## src/rtl/trees_sched.sv

```systemverilog
// trees_sched: command-driven sequencer in front of the tree-ensemble engine.
//   LOAD_MODEL streams N_TREES*N_NODE_AND_LEAFS node words into the engine's tree memory.
//   INFER packs N_FEATURE/2 feature-pair beats per sample, pulses start, and collects
//   each prediction into a small result FIFO.
// Optional feature: define TREES_SCHED_DBUF_EN to add a shadow feature buffer.
//   With it, the next sample is prefetched while the engine evaluates the current one.
//
// Handshakes: every stream (cmd, in, res) transfers on a rising clock edge where
// valid && ready; ready never depends on valid, and valid is never withdrawn by this
// block once raised (res_valid drops only through a pop).
module trees_sched #(
   parameter int N_TREES          = 16,
   parameter int N_NODE_AND_LEAFS = 256,
   parameter int N_FEATURE        = 32,
   parameter int RES_DEPTH        = 4
) (
   input  logic                                clk,
   input  logic                                rst_n,
   input  logic                                cmd_valid,
   output logic                                cmd_ready,
   input  logic                                cmd_op,
   input  logic [15:0]                         cmd_count,
   input  logic                                in_valid,
   output logic                                in_ready,
   input  logic [63:0]                         in_data,
   output logic                                load_trees,
   output logic [$clog2(N_TREES)-1:0]          n_tree,
   output logic [$clog2(N_NODE_AND_LEAFS)-1:0] n_node,
   output logic [63:0]                         tree_nodes,
   output logic [N_FEATURE*32-1:0]             features,
   output logic                                start,
   input  logic [7:0]                          prediction,
   input  logic                                done,
   output logic                                res_valid,
   input  logic                                res_ready,
   output logic [7:0]                          res_data,
   output logic                                busy
);

   localparam int TW   = $clog2(N_TREES);
   localparam int NW   = $clog2(N_NODE_AND_LEAFS);
   localparam int LW   = TW + NW;
   localparam int HALF = N_FEATURE / 2;
   localparam int FCW  = (HALF > 1) ? $clog2(HALF) : 1;
   localparam int AW   = $clog2(RES_DEPTH);
   localparam int CW   = AW + 1;

   localparam logic [LW-1:0]  LAST_LOAD = LW'(N_TREES * N_NODE_AND_LEAFS - 1);
   localparam logic [FCW-1:0] LAST_BEAT = FCW'(HALF - 1);

   // S_PREF is only reachable when the shadow buffer is built in.
   typedef enum logic [2:0] {
      S_IDLE  = 3'd0,
      S_LOAD  = 3'd1,
      S_FEAT  = 3'd2,
      S_START = 3'd3,
      S_WAIT  = 3'd4,
      S_PREF  = 3'd5
   } state_t;

   state_t          state;
   logic [LW-1:0]   load_cnt;
   logic [FCW-1:0]  feat_cnt;
   logic [15:0]     remaining;

   // result FIFO storage and bookkeeping
   logic [7:0]      mem [RES_DEPTH];
   logic [AW-1:0]   wr_ptr;
   logic [AW-1:0]   rd_ptr;
   logic [AW-1:0]   rd_ptr_inc;
   logic [CW-1:0]   fifo_cnt;

   logic            cmd_fire;
   logic            in_fire;
   logic            pop;
   logic            push;
   logic            fifo_space;

   assign cmd_fire   = cmd_valid && cmd_ready;
   assign in_fire    = in_valid && in_ready;
   assign pop        = res_valid && res_ready;
   assign push       = (state == S_WAIT) && done;
   // a pop in the same cycle frees a slot for this start
   assign fifo_space = (fifo_cnt != CW'(RES_DEPTH)) || pop;
   assign rd_ptr_inc = rd_ptr + AW'(1);

   assign cmd_ready  = (state == S_IDLE);
   assign busy       = (state != S_IDLE);
   assign res_valid  = (fifo_cnt != '0);

`ifdef TREES_SCHED_DBUF_EN
   localparam int PCW = $clog2(HALF + 1);

   logic [N_FEATURE*32-1:0] shadow;
   logic [N_FEATURE*32-1:0] shadow_nxt;
   logic [PCW-1:0]          pref_cnt;
   logic [PCW-1:0]          pref_cnt_nxt;
   logic                    pref_open;
   logic                    pref_beat;
   logic                    pref_full_nxt;

   // prefetch only while a further sample is still owed after the current one
   assign pref_open     = (state == S_WAIT) && (remaining > 16'd1) && (pref_cnt != PCW'(HALF));
   assign in_ready      = (state == S_LOAD) || (state == S_FEAT) || pref_open || (state == S_PREF);
   assign pref_beat     = in_fire && ((state == S_WAIT) || (state == S_PREF));
   assign pref_cnt_nxt  = pref_cnt + PCW'(pref_beat);
   assign pref_full_nxt = (pref_cnt_nxt == PCW'(HALF));

   // shadow contents including the beat accepted this cycle
   always_comb begin
      shadow_nxt = shadow;
      if (pref_beat) begin
         shadow_nxt[{pref_cnt[FCW-1:0], 6'b0} +: 64] = in_data;
      end
   end
`else
   assign in_ready = (state == S_LOAD) || (state == S_FEAT);
`endif

   // sequencer FSM with registered engine-side outputs
   always_ff @(posedge clk or negedge rst_n) begin
      if (!rst_n) begin
         state      <= S_IDLE;
         load_cnt   <= '0;
         feat_cnt   <= '0;
         remaining  <= '0;
         load_trees <= 1'b0;
         n_tree     <= '0;
         n_node     <= '0;
         tree_nodes <= '0;
         features   <= '0;
         start      <= 1'b0;
`ifdef TREES_SCHED_DBUF_EN
         shadow     <= '0;
         pref_cnt   <= '0;
`endif
      end else begin
         load_trees <= 1'b0;
         start      <= 1'b0;
         case (state)
            S_IDLE: begin
               if (cmd_fire) begin
                  if (!cmd_op) begin
                     load_cnt <= '0;
                     state    <= S_LOAD;
                  end else if (cmd_count != 16'd0) begin
                     remaining <= cmd_count;
                     feat_cnt  <= '0;
                     state     <= S_FEAT;
                  end
               end
            end
            S_LOAD: begin
               if (in_fire) begin
                  load_trees       <= 1'b1;
                  {n_tree, n_node} <= load_cnt;
                  tree_nodes       <= in_data;
                  load_cnt         <= load_cnt + LW'(1);
                  if (load_cnt == LAST_LOAD) begin
                     state <= S_IDLE;
                  end
               end
            end
            S_FEAT: begin
               if (in_fire) begin
                  features[{feat_cnt, 6'b0} +: 64] <= in_data;
                  feat_cnt <= feat_cnt + FCW'(1);
                  if (feat_cnt == LAST_BEAT) begin
                     feat_cnt <= '0;
                     state    <= S_START;
                  end
               end
            end
            S_START: begin
               if (fifo_space) begin
                  start <= 1'b1;
                  state <= S_WAIT;
`ifdef TREES_SCHED_DBUF_EN
                  pref_cnt <= '0;
`endif
               end
            end
            S_WAIT: begin
`ifdef TREES_SCHED_DBUF_EN
               if (pref_beat) begin
                  shadow   <= shadow_nxt;
                  pref_cnt <= pref_cnt_nxt;
               end
`endif
               if (done) begin
                  remaining <= remaining - 16'd1;
                  if (remaining == 16'd1) begin
                     state <= S_IDLE;
                  end else begin
`ifdef TREES_SCHED_DBUF_EN
                     if (pref_full_nxt) begin
                        features <= shadow_nxt;
                        state    <= S_START;
                     end else begin
                        state <= S_PREF;
                     end
`else
                     state <= S_FEAT;
`endif
                  end
               end
            end
`ifdef TREES_SCHED_DBUF_EN
            S_PREF: begin
               if (pref_beat) begin
                  shadow   <= shadow_nxt;
                  pref_cnt <= pref_cnt_nxt;
                  if (pref_full_nxt) begin
                     features <= shadow_nxt;
                     state    <= S_START;
                  end
               end
            end
`endif
            default: state <= S_IDLE;
         endcase
      end
   end

   // result FIFO storage; contents need no reset, occupancy is tracked separately
   always_ff @(posedge clk) begin
      if (push) begin
         mem[wr_ptr] <= prediction;
      end
   end

   // result FIFO pointers, occupancy and registered head (held when empty)
   always_ff @(posedge clk or negedge rst_n) begin
      if (!rst_n) begin
         wr_ptr   <= '0;
         rd_ptr   <= '0;
         fifo_cnt <= '0;
         res_data <= '0;
      end else begin
         if (push) begin
            wr_ptr <= wr_ptr + AW'(1);
         end
         if (pop) begin
            rd_ptr <= rd_ptr_inc;
         end
         case ({push, pop})
            2'b10:   fifo_cnt <= fifo_cnt + CW'(1);
            2'b01:   fifo_cnt <= fifo_cnt - CW'(1);
            default: fifo_cnt <= fifo_cnt;
         endcase
         if (pop) begin
            if (fifo_cnt > CW'(1)) begin
               res_data <= mem[rd_ptr_inc];
            end else if (push) begin
               res_data <= prediction;
            end
         end else if ((fifo_cnt == '0) && push) begin
            res_data <= prediction;
         end
      end
   end

endmodule
```

## config.mk

```make
export PLATFORM = ihp-sg13g2
export DESIGN_NAME = trees_sched
export DESIGN_NICKNAME = d
export VERILOG_FILES = /design/src/rtl/trees_sched.sv
export SDC_FILE = /design/constraint.sdc
export NUM_CORES = 2
export LEC_CHECK = 0
export BUFFER_PORTS_ARGS = -buffer_cell sg13g2_buf_2
export CAP_MARGIN = 30
export CORE_AREA = 22 22 496 499
export CTS_CLUSTER_DIAMETER = 100
export DETAILED_ROUTE_END_ITERATION = 8
export DIE_AREA = 0 0 518 521
export GPL_ROUTABILITY_DRIVEN = 1
export GPL_TIMING_DRIVEN = 0
export SYNTH_ARGS = -nofsm -noshare
export SYNTH_HDL_FRONTEND = slang
export SYNTH_SLANG_ARGS = --single-unit
```

## constraint.sdc

```tcl
create_clock -name clk -period 2.3 [get_ports clk]
set_input_delay 0.575 -clock clk [delete_from_list [all_inputs] [get_ports clk]]
set_output_delay 0.575 -clock clk [all_outputs]
set_load 0.05 [all_outputs]
```

==> flow_summary.json <==
{
  "totalNegativeSetupSlack_ns": 0,
  "metal3_length_mm": 156.1,
  "final-hold-violation-count": 0,
  "synthesis.area_um2": 87070,
  "drtAntennaViolNets": 0,
  "cp-end-kind": "register",
  "cts_buffer_depth": 4,
  "place_congestion": 0.6026,
  "dp.final_hpwl_mm": 239.0,
  "whs_path_depth": 2,
  "wirelength_mm": 292.7,
  "rows": 126,
  "die_y_um": 521,
  "wl_metal2_mm": 131.5,
  "multi_input_area_um2": 24620,
  "final_layout_size_suffix_gt1_share_pct": 31.81,
  "r2r-start": "state[2]$_DFFE_PN0P_",
  "critPathMaxFanout": 8,
  "core_area_um2": 225600,
  "fill_cells": 11970,
  "synth_largest_area_cell": "dfrbpq_1",
  "holdPathEnd": "features[678]$_DFFE_PN0P_",
  "nWellTaps": 0,
  "grt_pass1_wl_mm": 379.8,
  "grtUsagemetal4_pct": 0.1715,
  "fmax_ghz": 0.4535,
  "top_usage_layer": "Metal2",
  "numCtsBuffers": 204,
  "grt_overflow": 0,
  "grt.total_usage_pct": 13.49,
  "initial_core_util_pct": 38.59,
  "final_common_cell": "buf_2",
  "io_pins": 1209,
  "synthCells": 3197,
  "worst_slack_ns": 0.09485,
  "yosysUniqueCellTypes": 36,
  "synth_area_leaders": "dfrbpq_1 67%, mux2_1 22%, buf_1 1.7%, buf_8 1.3%, buf_4 1.2%",
  "path_clk_slew_ns": 0.03,
  "start_kind": "register",
  "violations": "fanout limit",
  "tightest_slew_ns": 0.6580,
  "syn_avg_cell_area_um2": 27.24,
  "slowest_stage": "buf_1",
  "fanout_violations": 1,
  "metal3_usage_pct": 25.86,
  "instances_no_fill": 5020,
  "rsz0062_at_grt": "false",
  "vdd_drop_max_mv": 22.30,
  "finalMaxSlewViolations": 0,
  "drc": 0,
  "critPathArrivalTime_ns": 2.52,
  "skew_ns": 0.01531,
  "dp_cells": 4795,
  "cts.sinks": 1184,
  "yosysSeqAreaShare_pct": 66.61,
  "yosys_register_bits": 1184,
  "cts_htree_levels": 5,
  "holdCritPathClass": "register to register",
  "slew_headroom_pct": 73.76,
  "nNetsFinal": 5099,
  "reg2reg_depth": 14,
  "wl_metal4_mm": 4.768,
  "root_buffer": "buf_16",
  "die_width_um": 518,
  "max_stage_delay_ns": 0.25,
  "clock_latency_ns": 0.44,
  "cts_tree": "built",
  "worstReg2RegEnd": "features[874]$_DFFE_PN0P_",
  "grt_pass1_vias": 34730,
  "wl_per_cell_um": 58.31,
  "diodes": 0,
  "die_area_um2": 269900,
  "pre_cts_ws_ns": -1.224,
  "grt_max_degree": 17,
  "dr.pass1.iters": 7,
  "antenna_found_initial": 7,
  "drv_cap": 0,
  "synth_top_area_share_pct": 66.61,
  "worst-setup-path-type": "register to register",
  "grt_util_metal2_pct": 27.94,
  "vias": 32760,
  "area_growth_pct": 27.32,
  "status": "finished, violations left",
  "stdcell_area_um2": 110900,
  "fin_crit_sh_pct": 95.88,
  "viasPerCell": 6.526,
  "powerDensity_nw_per_um2": 627.1,
  "drt_iter0_markers": 1786,
  "setup_viol": 0,
  "fin_crit_ns": 2.205,
  "layout_common_cells": "1,227 x buf_2, 1,184 x dfrbpq_1, 1,072 x mux2_1",
  "placed_area_um2": 100800,
  "seqCellArea_um2": 58000,
  "cp_cell_sequence": "buf_2, or2_1, buf_4, buf_2, nor2_1, buf_4, buf_1, nand4_1, buf_2, buf_8, buf_4, buf_8, buf_1, mux2_1",
  "leakage_nw": 8131,
  "cp.required_ns": 2.62,
  "post-route-util_pct": 49.13,
  "io_buffers": 1144,
  "hold_path_startpoint": "features[678]$_DFFE_PN0P_",
  "rrSetupSlack_ns": 0.09,
  "holdWs_ns": 0.2802,
  "ys_warn_count": 1,
  "synth-main-ff-cell": "dfrbpq_1",
  "power_mw": 69.52
}
-- area by class of cell --
cell class | count | area share, %
flip-flops and latches | 1184 | 52.32
multi-input cells | 1603 | 22.21
repair buffers | 1570 | 12.35
clock buffers | 217 | 8.859
plain buffers | 386 | 3.903
tie cells | 32 | 0.2095
inverters | 23 | 0.1129
clock inverters | 5 | 0.03928
-- worst max-delay path by stage --
stage / from / endpoint / depth (start not counted)
after floorplan: in_valid / features[772]$_DFFE_PN0P_ / 8
after global placement: rst_n / features[519]$_DFFE_PN0P_ / 1
after detailed placement: feat_cnt[0]$_DFFE_PN0P_ / features[335]$_DFFE_PN0P_ / 13
after CTS: state[0]$_DFFE_PN0P_ / features[878]$_DFFE_PN0P_ / 14
after global routing: state[2]$_DFFE_PN0P_ / features[854]$_DFFE_PN0P_ / 14
final: state[2]$_DFFE_PN0P_ / features[874]$_DFFE_PN0P_ / 14
-- repair_timing --
item,4_1_cts,5_1_grt
endpoints found under the setup margin,591,197
hold buffers,0,0
setup buffers,2,2
hold endpoints to repair,0,0
pin swaps,0,1
resized for setup,46,13
-- where the power goes --
part | switching, mW | internal [mW]
registers | 1.34 | 32.9
clock network | 6.71 | 13.7
logic | 10.2 | 4.64
-- state kept, by name, indices dropped and copies added, names as in the netlist, 3 cells and up --
name	count
state	3
fifo_cnt	3
mem	32
n_tree	4
feat_cnt	4
n_node	8
tree_nodes	64
res_data	8
features	1024
remaining	16
load_cnt	12
-- per-layer routing --
layer,share of wire [%],vias up
Metal1,-,15630
Metal2,45,16480
Metal3,53,628
Metal4,1.6,25
Metal5,0.13,-
-- worst max-delay path: cells and delay by family (launching register included) --
family / cells / cell delay [ns]
buf+inv: 10 / 1.35
flops: 1 / 0.16
mux: 1 / 0.19
simple gates: 3 / 0.36
-- synthesized netlist by cell type, types with 3 or more instances --
cell,instances
mux2_1,1072
xnor2_1,6
a21o_1,10
xor2_1,5
mux4_1,8
inv_1,23
and4_1,8
nor4_1,10
or2_1,7
and2_1,67
buf_8,47
o21ai_1,100
nand2_1,95
or3_1,4
buf_4,69
nand2b_1,8
buf_16,4
nor3_1,14
and3_1,7
a22oi_1,12
nor3_2,3
a221oi_1,3
nor2b_1,24
nor2_1,40
buf_1,208
buf_2,58
nand3_1,38
nand4_1,16
nand3b_1,7
a21oi_1,33
dfrbpq_1,1184
-- kinds of logic (layout without fill, tap and decap cells) --
family / count (synthesis) / in the layout / share of synthesized area [%]
muxes: 1080 / 1080 / 22.69
xor gates and xnor gates: 11 / 11 / 0.1834
other: 1 / 32 / 0.008335
AOI/OAI and AO/OA: 158 / 158 / 1.731
DFF: 1184 / 1184 / 66.61
and+or+nand+nor: 354 / 354 / 3.661
buffers and inverters: 409 / 2201 / 5.114
(Power assumes the default switching activity.)
